**config.mk**
```make
export PLATFORM = ihp-sg13g2
export DESIGN_NAME = frame_energy_acc
export DESIGN_NICKNAME = d
export VERILOG_FILES = /design/src/rtl/frame_energy_acc.sv
export SDC_FILE = /design/constraint.sdc
export NUM_CORES = 1
export LEC_CHECK = 0
export BUFFER_PORTS_ARGS = -buffer_cell sg13g2_buf_2
export CORE_MARGIN = 24
export CORE_UTILIZATION = 60
export CTS_BUF_LIST = sg13g2_buf_8
export CTS_CLUSTER_DIAMETER = 150
export DETAILED_ROUTE_END_ITERATION = 7
export GPL_TIMING_DRIVEN = 0
export PLACE_DENSITY = 0.83
export SYNTH_ARGS = -nofsm -noshare
export SYNTH_HDL_FRONTEND = slang
export SYNTH_SLANG_ARGS = --single-unit
```
**constraint.sdc**
```tcl
create_clock -name clk -period 6.5 [get_ports clk]
set_clock_uncertainty 0.05 [all_clocks]
set_input_delay 0 -clock clk [delete_from_list [all_inputs] [get_ports clk]]
set_output_delay 0 -clock clk [all_outputs]
set_load 0.02 [all_outputs]
```
**src/rtl/frame_energy_acc.sv**
```systemverilog
// frame_energy_acc
// Accumulates the energy (sum of squared signed samples) of consecutive
// frames of FRAME_LEN samples and writes one energy word per frame into an
// external buffer at address = frame index. After NUM_FRAMES frames a
// one-cycle copy_energy_en pulse hands the buffer to the downstream copy
// controller.
//
// State | meaning
// IDLE  | waiting for start
// ACCUM | accepting samples, accumulating squared samples
// WRITE | one-cycle write of the finished frame energy
// NEXT  | advance to next frame, or finish the run
// DONE  | one-cycle copy_energy_en pulse
//
// Ports
//   clk, rst_n        clock, asynchronous active-low reset
//   start             run request (honoured in IDLE only)
//   sample_valid/data signed sample stream, taken when sample_ready is high
//   sample_ready      high while accumulating
//   energy_wr_*       energy buffer write port (addr/data zero when idle)
//   busy              high outside IDLE
//   copy_energy_en    end-of-run pulse
module frame_energy_acc #(
    parameter int DATA_WIDTH = 16,
    parameter int ACC_WIDTH  = 40,
    parameter int ADDR_WIDTH = 12,
    parameter int FRAME_LEN  = 256,
    parameter int NUM_FRAMES = 49
) (
    input  logic                         clk,
    input  logic                         rst_n,
    input  logic                         start,
    input  logic                         sample_valid,
    input  logic signed [DATA_WIDTH-1:0] sample_data,
    output logic                         sample_ready,
    output logic                         energy_wr_en,
    output logic [ADDR_WIDTH-1:0]        energy_wr_addr,
    output logic [ACC_WIDTH-1:0]         energy_wr_data,
    output logic                         busy,
    output logic                         copy_energy_en
);

    localparam int SQ_W  = 2 * DATA_WIDTH;
    // One extra bit so the carry out of the add is visible for saturation.
    localparam int SUM_W = ((ACC_WIDTH > SQ_W) ? ACC_WIDTH : SQ_W) + 1;
    localparam int CNT_W = 12;
    localparam logic [CNT_W-1:0]      LAST_SAMPLE = CNT_W'(FRAME_LEN - 1);
    localparam logic [ADDR_WIDTH-1:0] LAST_FRAME  = ADDR_WIDTH'(NUM_FRAMES - 1);
    localparam logic [ACC_WIDTH-1:0]  ACC_MAX     = {ACC_WIDTH{1'b1}};

    typedef enum logic [2:0] {
        IDLE  = 3'd0,
        ACCUM = 3'd1,
        WRITE = 3'd2,
        NEXT  = 3'd3,
        DONE  = 3'd4
    } state_t;

    state_t                  state_q, state_d;
    logic [CNT_W-1:0]        cnt_q, cnt_d;
    logic [ADDR_WIDTH-1:0]   frame_q, frame_d;
    logic [ACC_WIDTH-1:0]    acc_q, acc_d;
    logic                    sample_ready_q, sample_ready_d;
    logic                    wr_en_q, wr_en_d;
    logic [ADDR_WIDTH-1:0]   wr_addr_q, wr_addr_d;
    logic [ACC_WIDTH-1:0]    wr_data_q, wr_data_d;
    logic                    busy_q, busy_d;
    logic                    copy_q, copy_d;

    logic signed [SQ_W-1:0]  sample_ext;
    logic signed [SQ_W-1:0]  sq_s;
    logic [SQ_W-1:0]         sq;
    logic [SUM_W-1:0]        sum;
    logic [ACC_WIDTH-1:0]    acc_sat;

    // Saturating square-accumulate. The square of a signed value is never
    // negative and always fits in 2*DATA_WIDTH bits as an unsigned number.
    always_comb begin
        sample_ext = SQ_W'(sample_data);
        sq_s       = sample_ext * sample_ext;
        sq         = $unsigned(sq_s);
        sum        = SUM_W'(acc_q) + SUM_W'(sq);
        acc_sat    = (sum > SUM_W'(ACC_MAX)) ? ACC_MAX : sum[ACC_WIDTH-1:0];
    end

    always_comb begin
        state_d = state_q;
        cnt_d   = cnt_q;
        frame_d = frame_q;
        acc_d   = acc_q;

        case (state_q)
            IDLE: begin
                if (start) begin
                    state_d = ACCUM;
                    cnt_d   = '0;
                    frame_d = '0;
                    acc_d   = '0;
                end
            end
            ACCUM: begin
                if (sample_valid) begin
                    acc_d = acc_sat;
                    cnt_d = cnt_q + 1'b1;
                    if (cnt_q == LAST_SAMPLE) begin
                        state_d = WRITE;
                    end
                end
            end
            WRITE: state_d = NEXT;
            NEXT: begin
                if (frame_q == LAST_FRAME) begin
                    state_d = DONE;
                end else begin
                    state_d = ACCUM;
                    frame_d = frame_q + 1'b1;
                    cnt_d   = '0;
                    acc_d   = '0;
                end
            end
            DONE:    state_d = IDLE;
            default: state_d = IDLE;
        endcase

        // Outputs are decoded from the next state so they are registered yet
        // line up with the state they describe.
        sample_ready_d = (state_d == ACCUM);
        wr_en_d        = (state_d == WRITE);
        wr_addr_d      = wr_en_d ? frame_d : '0;
        wr_data_d      = wr_en_d ? acc_d : '0;
        busy_d         = (state_d != IDLE);
        copy_d         = (state_d == DONE);
    end

    always_ff @(posedge clk or negedge rst_n) begin
        if (!rst_n) begin
            state_q        <= IDLE;
            cnt_q          <= '0;
            frame_q        <= '0;
            acc_q          <= '0;
            sample_ready_q <= 1'b0;
            wr_en_q        <= 1'b0;
            wr_addr_q      <= '0;
            wr_data_q      <= '0;
            busy_q         <= 1'b0;
            copy_q         <= 1'b0;
        end else begin
            state_q        <= state_d;
            cnt_q          <= cnt_d;
            frame_q        <= frame_d;
            acc_q          <= acc_d;
            sample_ready_q <= sample_ready_d;
            wr_en_q        <= wr_en_d;
            wr_addr_q      <= wr_addr_d;
            wr_data_q      <= wr_data_d;
            busy_q         <= busy_d;
            copy_q         <= copy_d;
        end
    end

    assign sample_ready   = sample_ready_q;
    assign energy_wr_en   = wr_en_q;
    assign energy_wr_addr = wr_addr_q;
    assign energy_wr_data = wr_data_q;
    assign busy           = busy_q;
    assign copy_energy_en = copy_q;

endmodule

```
# After elaboration in Yosys (flattened, before gate mapping)
# Index checks and enable logic that the tools add are counted.
[word_totals] reg_bits=123 latchBits=0 mem_bits_rw=0 rom_bits=0 inputBits=20 out_inout_bits=56 memories=0
[op_classes] add_sub_neg=3 multipliers=1 n_div=0 n_lt_le_gt_ge=1 n_eq_ne=11 n_shift=0 n_mux=19 bitwise_logic=0 n_reduce_logical=4
[op_table] operator="$mux W40" count=5
[op_table] operator="$pmux W40 S3" count=1
[op_table] operator="$mux W12" count=6
[op_table] operator="$add A40 B32 Y41" count=1
[op_table] operator="$gt A41 B40 Y1 const B" count=1
[op_table] operator="$pmux W12 S3" count=1
[op_table] operator="$mul A16 B16 Y32" count=1
[op_table] operator="$add A12 B1 Y12 const B" count=2
[op_table] operator="$pmux W12 S2" count=1
[op_table] operator="$eq A12 B6 Y1 const B" count=1
[op_table] operator="$eq A12 B8 Y1 const B" count=1
[op_table] operator="$mux W3" count=4
[op_table] operator="$pmux W3 S4" count=1
[op_table] operator="$eq A3 B2 Y1 const B" count=3
[op_table] operator="$eq A3 B1 Y1 const B" count=2
[op_table] operator="$ne A2 B2 Y1 const B" count=3
[op_table] operator="$reduce_bool A3 Y1" count=2
[op_table] operator="$reduce_and A4 Y1" count=1
[op_table] operator="$eq A3 B3 Y1 const B" count=1
[op_table] operator="$logic_not A3 Y1" count=1

# Longest topological paths before layout
# Gate-level depths: netlist of run 1.
[depth] depth_word=7 ltp_mapped=47

# Worst setup path after synthesis of run 1
# Ideal clock, no wire load.
[synth_timing] path_type="input to register" startpoint="in sample_data[12]" endpoint="reg wr_data_q[38] (netlist: energy_wr_data[38])" setup_ps=117 arrival_ps=4863 t_required_ps=6333 setup_slack_ps=1470 cell_stages=41 path_buffers=8 path_cell_list="buf_4 nand2_1 xor2_1 xnor2_1 mux2_1 a221oi_1 buf_1 a21o_1 buf_1 a221oi_1 nor4_1 buf_1 xnor2_1 buf_4 xor2_1 xnor2_1 nor3_2 nand3b_1 [5 not listed] nor2b_1 o21ai_1 nand2_1 xor2_1 xnor2_1 nor4_1 nor2b_1 a221oi_1 a221oi_1 buf_4 nor3_2 o21ai_1 buf_8 nand2_2 or2_1 buf_2 or4_1 and3_1"
[synth_via] elab_chain_cells=7
[synth_lines] element="from (decl)" line_no="34" rtl="input logic signed [DATA_WIDTH-1:0] sample_data,"
[synth_lines] element="$mul A16 B16 Y32 *" line_no="80" rtl="sq_s = sample_ext * sample_ext;"
[synth_lines] element="$add A40 B32 Y41 *" line_no="82" rtl="sum = SUM_W'(acc_q) + SUM_W'(sq);"
[synth_lines] element="$gt A41 B40 Y1" line_no="83" rtl="acc_sat = (sum > SUM_W'(ACC_MAX)) ? ACC_MAX : sum[ACC_WIDTH-1:0];"
[synth_lines] element="$mux W40 *" line_no="83"
[synth_lines] element="$mux W40 *" line_no="102" rtl="if (sample_valid) begin"
[synth_lines] element="$pmux W40 S3 *" line_no="92" rtl="case (state_q)"
[synth_lines] element="$mux W40 *" line_no="130" rtl="wr_data_d = wr_en_d ? acc_d : '0;"
[synth_lines] element="named net wr_data_d[38]" line_no="66" rtl="logic [ACC_WIDTH-1:0] wr_data_q, wr_data_d;"
[synth_lines] element="to (signal assigned)" line_no="155" rtl="wr_data_q <= wr_data_d;"
[synth_lines] element="to (decl)" line_no="66"
# The timed path passes the listed nets; every way through them passes the cells marked *.
# A chain may end at the register's enable or synchronous reset.

# Worst setup path in the final report of run 1
[layout_timing] startpoint="in sample_data[4]" endpoint="reg acc_q[26]"
[layout_via] elab_chain_cells=6
[layout_lines] element="$mul A16 B16 Y32 *" line_no="80"
[layout_lines] element="$add A40 B32 Y41 *" line_no="82"
[layout_lines] element="$gt A41 B40 Y1" line_no="83"
[layout_lines] element="$mux W40 *" line_no="83"
[layout_lines] element="$mux W40 *" line_no="102"
[layout_lines] element="$pmux W40 S3 *" line_no="92"
[layout_lines] element="named net acc_d[26]" line_no="62" rtl="logic [ACC_WIDTH-1:0] acc_q, acc_d;"
[layout_lines] element="to (signal assigned)" line_no="140" rtl="acc_q <= '0;"
[layout_lines] element="to (signal assigned)" line_no="151" rtl="acc_q <= acc_d;"
[layout_lines] element="to (decl)" line_no="62"
# Marked as above.

==> results of run 1 <==
through the flow:
stage	area [sq um]	hold WS (ns)	setup slack (ns)
6_report	44000	0.0921	0.276
2_1_floorplan	39800	0.0470	1.47
3_3_place_gp	40300	0.193	0.0784
3_5_place_dp	41600	0.193	-1.79
4_1_cts	43100	0.0696	0.00902
5_1_grt	44000	0.0805	-0.0908
worst min path at each step:
stage	from	to	slack, ns	cells past startpoint
after global placement	energy_wr_data[32]	energy_wr_data[32]	0.19	1
after global routing	rst_n	acc_q[3]	0.08	2
after CTS	rst_n	acc_q[3]	0.07	2
after detailed placement	energy_wr_data[18]	energy_wr_data[18]	0.19	1
after floorplan	rst_n	acc_q[0]	0.05	0
final	rst_n	acc_q[3]	0.09	2
placed cells by master, fill, tap and decap left out, types with 16 or more instances in the layout:
master,netlist,final
buf_1,269,471
o21ai_1,407,407
nand2_1,359,353
nor2_1,313,311
xnor2_1,309,309
a21oi_1,265,262
buf_2,70,183
and2_1,132,132
dfrbpq_1,122,122
inv_1,115,121
xor2_1,119,119
nand3_1,112,112
a22oi_1,103,103
a21o_1,97,97
buf_8,36,89
nor3_1,90,88
nand2b_1,81,79
a221oi_1,71,71
nor2b_1,67,65
buf_4,46,64
nand4_1,57,57
or2_1,54,54
mux2_1,45,45
and3_1,25,25
and4_1,23,23
nor4_1,24,21
or3_1,19,19
a21oi_2,15,18
nand2_2,10,16
cells by family (layout without fill, tap and decap cells):
logic type                Yosys count  count (layout)  share of synthesized area
muxes                              45              45                     0.0205
DFF                               122             122                      0.150
AOI/OAI and AO/OA                 960             960                      0.244
and+or+nand+nor                  1404            1404                      0.306
buffers and inverters             543             937                      0.123
xor gates and xnor gates          428             428                      0.156
critical path: cells and delay by family:
family | cells | cell delay [ns]
buf+inv | 20 | 2.30
simple gates | 11 | 1.61
compound gates | 14 | 1.57
xor+xnor | 6 | 0.84
synth_stat cells (36+ instances only):
| master | instances |
|---|---|
| dfrbpq_1 | 122 |
| xor2_1 | 119 |
| nor2_1 | 313 |
| buf_8 | 36 |
| a221oi_1 | 71 |
| inv_1 | 115 |
| buf_2 | 70 |
| nand4_1 | 57 |
| mux2_1 | 45 |
| a22oi_1 | 103 |
| nor3_1 | 90 |
| a21oi_1 | 265 |
| and2_1 | 132 |
| buf_1 | 269 |
| nand2b_1 | 81 |
| a21o_1 | 97 |
| or2_1 | 54 |
| nor2b_1 | 67 |
| o21ai_1 | 407 |
| xnor2_1 | 309 |
| buf_4 | 46 |
| nand2_1 | 359 |
| nand3_1 | 112 |
metal layers:
metal	GRT usage	share of wire
Metal5	0.00312	0.013
Metal4	0.0210	0.12
Metal2	0.338	0.44
Metal3	0.226	0.43
area by class of cell:
type / count / area, sq um
Inverter: 119 / 659
Buffer: 424 / 4250
Fill cell: 3485 / 21200
Timing Repair Buffer: 339 / 2860
Sequential cell: 122 / 5980
Clock buffer: 49 / 1160
Clock inverter: 6 / 32.7
Multi-Input combinational cell: 2837 / 29000
what timing repair did:
item,in CTS,in global routing
pin swaps,21,72
hold buffers,2,0
endpoints found under the setup margin,80,79
hold endpoints to repair,3,0
resized for setup,35,68
setup buffers,26,76
sequential cells by signal (all words and copies together), names as in the netlist, 2 cells and up:
| signal | count |
|---|---|
| energy_wr_data | 40 |
| state_q | 2 |
| frame_q | 12 |
| acc_q | 40 |
| cnt_q | 12 |
| energy_wr_addr | 12 |
==> impl_metrics.yaml, run 1 <==
floorplanning:
  rows: 67
  initial_utilization: 0.611
  dieArea_sq_um: 93400
  io_pins: 76
  die_width_um: 306
  die_y_um: 306
  core_area_sq_um: 65200
  tap-cell-count: 0
cts:
  clk_pin_slew_ns: 0.03
  cts_tree: "built"
  clockBufferDepth: 3
  cts_buffers: 49
  cts_sinks: 122
  clk_latency_ns: 0.30
  h-tree-depth: 5
  cts_root_buf: "buf_8"
routing:
  dr_wl_metal3_um: 45900
  routed_via_density: 6.83
  vias: 26600
  drc: 0
  metal4_wirelength_um: 13100
  metal2Wirelength_um: 46700
  wl_per_cell_um: 27.5
  drtAntennaViolNets: 0
  drtPass1Iterations: 6
  drt_iter0_markers: 2342
  wl_um: 107000
sta:
  fin_crit_sh: 0.958
  setup_viol: 0
  tightestPinTransition_ns: 0.406
  final.setup.tns_ns: 0
  finalHoldViolations: 0
  report.final.slew_viol_count: 0
  fin_crit_ns: 6.22
  drv_fanout: 1
  fmax_mhz: 161
  slew_headroom: 0.838
critical_path:
  worst_setup_path_end_kind: "register"
  worstRegToRegCells: 44
  r2r_start: "acc_q[0]"
  worst_r2r_endpoint: "acc_q[26]"
  critPathKind: "in2reg"
  crit_start: "sample_data[4]"
  slowest_delay_ns: 0.32
  path_max_fanout: 8
  crit_path_top_delay_cell: "nor4_2"
  reg2reg_slack_ns: 0.72
  arrival_ns: 6.32
  crit_path_frequent_cell: "buf_4"
  endpoint: "acc_q[26]"
  cp.required_ns: 6.59
  startpoint_type: "input pin"
global_route:
  grt_pass1_wl_um: 162000
  grt_usage: 0.144
  antenna_found_initial: 0
  grt_max_degree: 17
  grt_overflow: 0
  grt_pass1_vias: 24400
synthesis:
  syn_nets: 3522
  yosysTopAreaCell: "dfrbpq_1"
  synth_area_sq_um: 39800
  syn_inst: 3502
  yosys_warnings: 1
  seq_area_frac_synth: 0.150
  ys_seq_elements: 122
  yosysTopAreaCellShare: 0.150
  synth_ff_type: "dfrbpq_1"
  ys_types: 41
  avgSynthCellArea_sq_um: 11.4
  synthTopCellsByArea: "dfrbpq_1, xnor2_1, o21ai_1"
status:
  outcome: "complete, but fails checks"
  violations: "max-fanout violations"
cells_and_area:
  drive_gt1_frac: 0.105
  antenna_cells: 0
  fin_nets: 3912
  post-route-util: 0.675
  stdcell_count: 3896
  syn_to_final_growth_pct: 10.5
place:
  io_buffer_count: 59
  dpl.hpwl_um: 84700
  dp_cells: 3737
  gp_congestion: 0.579
job:
  drv_cap: 0
min_path:
  min_path_type: "in2async"
Power of run 1 is left out: the tool's default activity adds up to more than one toggle a clock period on the data nets, which glitch-free logic cannot reach.
==> inputs of run 2 (changes only) <==
Settings changed: CELL_PAD_IN_SITES_DETAIL_PLACEMENT from default to 1, CELL_PAD_IN_SITES_GLOBAL_PLACEMENT from default to 2, CORE_UTILIZATION 60 to 40, PLACE_DENSITY 0.83 to 0.9.
==> run 2 against run 1 <==
- the run still ends with max-fanout violations unresolved
- non-clock buffer count rose by 56
- cell count is 1.4% higher
- first-iteration DRC count shrank 19%
- via count about the same
- global-route usage down 2.5 points
- clock-buffer cell count did not move
- wire length grew 18%
- die area rose by 41%
- highest routed layer unchanged
- largest cell class unchanged
==> impl_metrics.yaml, run 2 (synthesis results as in run 1) <==
global_route:
  grt_usage: 0.119
  antenna_found_initial: 0
  grt_max_degree: 17
  grt_overflow: 0
  grt_pass1_wl_um: 186000
  grt_pass1_vias: 26300
floorplanning:
  die_width_um: 363
  rows: 82
  dieArea_sq_um: 132000
  initial_utilization: 0.407
  tap-cell-count: 0
  core_area_sq_um: 97700
  io_pins: 76
  die_y_um: 363
routing:
  wl_um: 126000
  metal2Wirelength_um: 60100
  drt_iter0_markers: 1899
  drtPass1Iterations: 5
  wl_per_cell_um: 31.8
  drtAntennaViolNets: 0
  vias: 26600
  dr_wl_metal3_um: 55600
  metal4_wirelength_um: 9440
  routed_via_density: 6.73
  drc: 0
critical_path:
  slowest_delay_ns: 0.32
  crit_path_frequent_cell: "o21ai_1"
  reg2reg_slack_ns: 0.76
  critPathKind: "in2reg"
  arrival_ns: 6.36
  cp.required_ns: 6.62
  startpoint_type: "input pin"
  worst_r2r_endpoint: "acc_q[23]"
  path_max_fanout: 8
  crit_path_top_delay_cell: "xor2_1"
  r2r_start: "acc_q[0]"
  worst_setup_path_end_kind: "register"
  worstRegToRegCells: 45
cts:
  clockBufferDepth: 3
  cts_tree: "built"
  cts_root_buf: "buf_8"
  cts_buffers: 49
  clk_pin_slew_ns: 0.03
  h-tree-depth: 5
  clk_latency_ns: 0.31
  cts_sinks: 122
sta:
  finalHoldViolations: 0
  tightestPinTransition_ns: 0.410
  fmax_mhz: 160
  slew_headroom: 0.837
  report.final.slew_viol_count: 0
  setup_viol: 0
  fin_crit_sh: 0.960
  drv_fanout: 1
  fin_crit_ns: 6.24
cells_and_area:
  syn_to_final_growth_pct: 13.0
  post-route-util: 0.460
  drive_gt1_frac: 0.110
  mostFrequentLayoutCell: "buf_1"
  fin_nets: 3968
  most-common-layout-cells: "buf_1, o21ai_1, nand2_1, nor2_1, xnor2_1"
  fillCellCount: 7606
  antenna_cells: 0
min_path:
  min_path_type: "in2reg"
  hold_end: "cnt_q[8]"
  min_from: "sample_valid"
  min_path_cells: 5
place:
  dpl.hpwl_um: 100000
  io_buffer_count: 59
  gp_congestion: 0.529
status:
  violations: "max-fanout violations"
  outcome: "complete, but fails checks"
job:
  drv_cap: 0
run 2: critical path, delay by kind of cell:
kind / cells / cell delay [ns]
xor+xnor: 7 / 1.12
buf+inv: 22 / 2.33
compound gates: 14 / 1.89
simple gates: 9 / 1.00
run 2: area by class of cell:
type                    instances  area (sq um)  share of cell area
plain buffers                 422          4380              0.0974
repair buffers                397          3720              0.0828
clock inverters                 6          32.7            0.000726
inverters                     119           660              0.0147
clock buffers                  49          1160              0.0257
multi-input cells            2837         29100               0.646
flip-flops and latches        122          5980               0.133
run 2: timing repair:
item | CTS | global route
resized for setup | 61 | 111
hold buffers | 1 | 1
setup buffers | 93 | 82
endpoints found under the hold margin | 2 | 2
setup endpoints to repair | 80 | 80
pin swaps | 39 | 68
run 2: worst max path at each step:
stage                     from                 end  slack (ns)  cells past startpoint
3_5_place_dp    sample_data[7]           acc_q[23]       -1.93                     47
5_1_grt         sample_data[9]           acc_q[23]       -0.17                     53
2_1_floorplan  sample_data[12]  energy_wr_data[38]        1.47                     41
4_1_cts         sample_data[4]           acc_q[19]        0.01                     76
6_report        sample_data[9]  energy_wr_data[25]        0.26                     52
3_3_place_gp    sample_data[5]  energy_wr_data[25]       -0.11                     41
run 2: metal layers:
layer	GRT usage	up-vias	share of wire
Metal4	0.0135	76	0.075
Metal5	0.00185	-	0.0059
Metal2	0.275	12600	0.48
Metal3	0.193	1093	0.44
Metal1	-	12800	-
run 2: per-stage QoR:
stage | setup TNS (ns) | hold WS (ns) | setup slack (ns) | cell area (sq um) | instances
after floorplan | 0 | 0.0470 | 1.47 | 39800 | 3502
after global placement | -2.09 | 0.193 | -0.107 | 40300 | 3561
after detailed placement | -119.23 | 0.194 | -1.93 | 41600 | 3737
after CTS | 0 | 0.00669 | 0.0122 | 43700 | 3886
after global routing | -3.61 | 0.0170 | -0.168 | 45000 | 3952
final | 0 | 0.0205 | 0.260 | 45000 | 3952
Power of run 2 is left out for the same reason.
==> inputs of run 3 (changes only) <==
Settings changed: REMOVE_ABC_BUFFERS from default to 1.
==> run 3 against run 2 <==
- the flow still finishes with violations (max-fanout violations)
- global-route usage shrank 1.4 points
- first-iteration DRC count decreased by 9.0%
- critical path depth down 11
- worst hold slack improved by 0.19 ns
- flip-flop and latch count unchanged
- highest routed layer unchanged
==> impl_metrics.yaml, run 3 (synthesis results as in run 1) <==
status:
  outcome: "complete, but fails checks"
  violations: "max-fanout violations"
critical_path:
  crit_start: "sample_data[0]"
  cp.required_ns: 6.59
  worst_r2r_endpoint: "energy_wr_data[14]"
  worst_setup_path_end_kind: "register"
  reg2reg_slack_ns: 0.99
  startpoint_type: "input pin"
  path_max_fanout: 8
  r2r_start: "acc_q[0]"
  slowest_delay_ns: 0.29
  arrival_ns: 6.19
  critPathKind: "in2reg"
  endpoint: "energy_wr_data[14]"
  worstRegToRegCells: 38
  crit_path_top_delay_cell: "buf_1"
floorplanning:
  core_area_sq_um: 97700
  die_width_um: 363
  io_pins: 76
  dieArea_sq_um: 132000
  die_y_um: 363
  tap-cell-count: 0
  rows: 82
  initial_utilization: 0.407
routing:
  wl_per_cell_um: 30.4
  dr_wl_metal3_um: 50100
  wl_um: 111000
  metal4_wirelength_um: 5200
  vias: 24800
  routed_via_density: 6.78
  metal2Wirelength_um: 55800
  drc: 0
  drt_iter0_markers: 1729
  drtAntennaViolNets: 0
  drtPass1Iterations: 5
  top_layer: "Metal5"
cells_and_area:
  most-common-layout-cells: "o21ai_1, nand2_1, buf_1, xnor2_1, nor2_1"
  syn_to_final_growth_pct: 3.28
  fin_nets: 3670
  drive_gt1_frac: 0.0884
  stdcell_count: 3654
  mostFrequentLayoutCell: "o21ai_1"
  design_area_sq_um: 41100
  antenna_cells: 0
cts:
  h-tree-depth: 5
  clockBufferDepth: 3
  cts_buffers: 49
  clk_latency_ns: 0.30
  cts_sinks: 122
  clk_pin_slew_ns: 0.02
  cts_root_buf: "buf_8"
  cts_tree: "built"
place:
  dpl.hpwl_um: 88400
  io_buffer_count: 75
  dp_cells: 3420
  gp_congestion: 0.504
  placed_cell_area_sq_um: 38200
sta:
  setup_viol: 0
  tightestPinTransition_ns: 0.502
  finalHoldViolations: 0
  slew_headroom: 0.800
  fmax_mhz: 164
  hold_slack_ns: 0.206
  report.final.slew_viol_count: 0
  fin_crit_ns: 6.10
  fin_crit_sh: 0.939
  final.setup.tns_ns: 0
  drv_fanout: 1
global_route:
  grt_max_degree: 17
  grt_usage: 0.104
  grt_pass1_vias: 24500
  antenna_found_initial: 0
  grt_overflow: 0
  grt_pass1_wl_um: 168000
min_path:
  min_path_type: "in2async"
job:
  drv_cap: 0
==> run 3: how the worst min path moves through the flow <==
stage,end,cells after the start
6_report,acc_q[4],3
4_1_cts,acc_q[4],3
3_5_place_dp,energy_wr_data[17],1
3_3_place_gp,energy_wr_en,1
5_1_grt,acc_q[4],3
2_1_floorplan,acc_q[0],0
==> run 3: repair_timing <==
action	4_1_cts	5_1_grt
gates resized for setup	32	88
hold buffers	2	0
hold endpoints to repair	3	0
pin swaps	29	83
setup buffers	48	139
setup endpoints to repair	80	80
cloned	0	0
==> run 3: final cells by class <==
class	instances	area, sq um
multi-input combinational	2837	29000
clock buffer	49	1160
timing repair buffer	521	4240
fill	7608	56600
inverter	119	668
clock inverter	6	32.7
sequential	122	5980
==> run 3: metal layers <==
metal | vias to the layer above | GRT usage
Metal5 | - | 0
Metal2 | 11800 | 0.250
Metal4 | 17 | 0.00420
Metal3 | 765 | 0.171
Metal1 | 12200 | -
==> run 3: critical path, delay by kind of cell <==
family	cells	cell delay (ns)
AO/OA/AOI/OAI	11	1.52
XOR/XNOR	6	0.94
buffers and inverters	8	1.31
AND/OR/NAND/NOR	16	2.41
==> run 3: per-stage QoR <==
| step | setup slack (ns) | util |
|---|---|---|
| after floorplan | 1.10 | - |
| after global placement | -1.51 | 0.371 |
| after detailed placement | -1.60 | 0.391 |
| after CTS | 0.00784 | 0.407 |
| after global routing | -0.133 | 0.421 |
| final | 0.398 | 0.421 |
Power of run 3 is left out for the same reason.
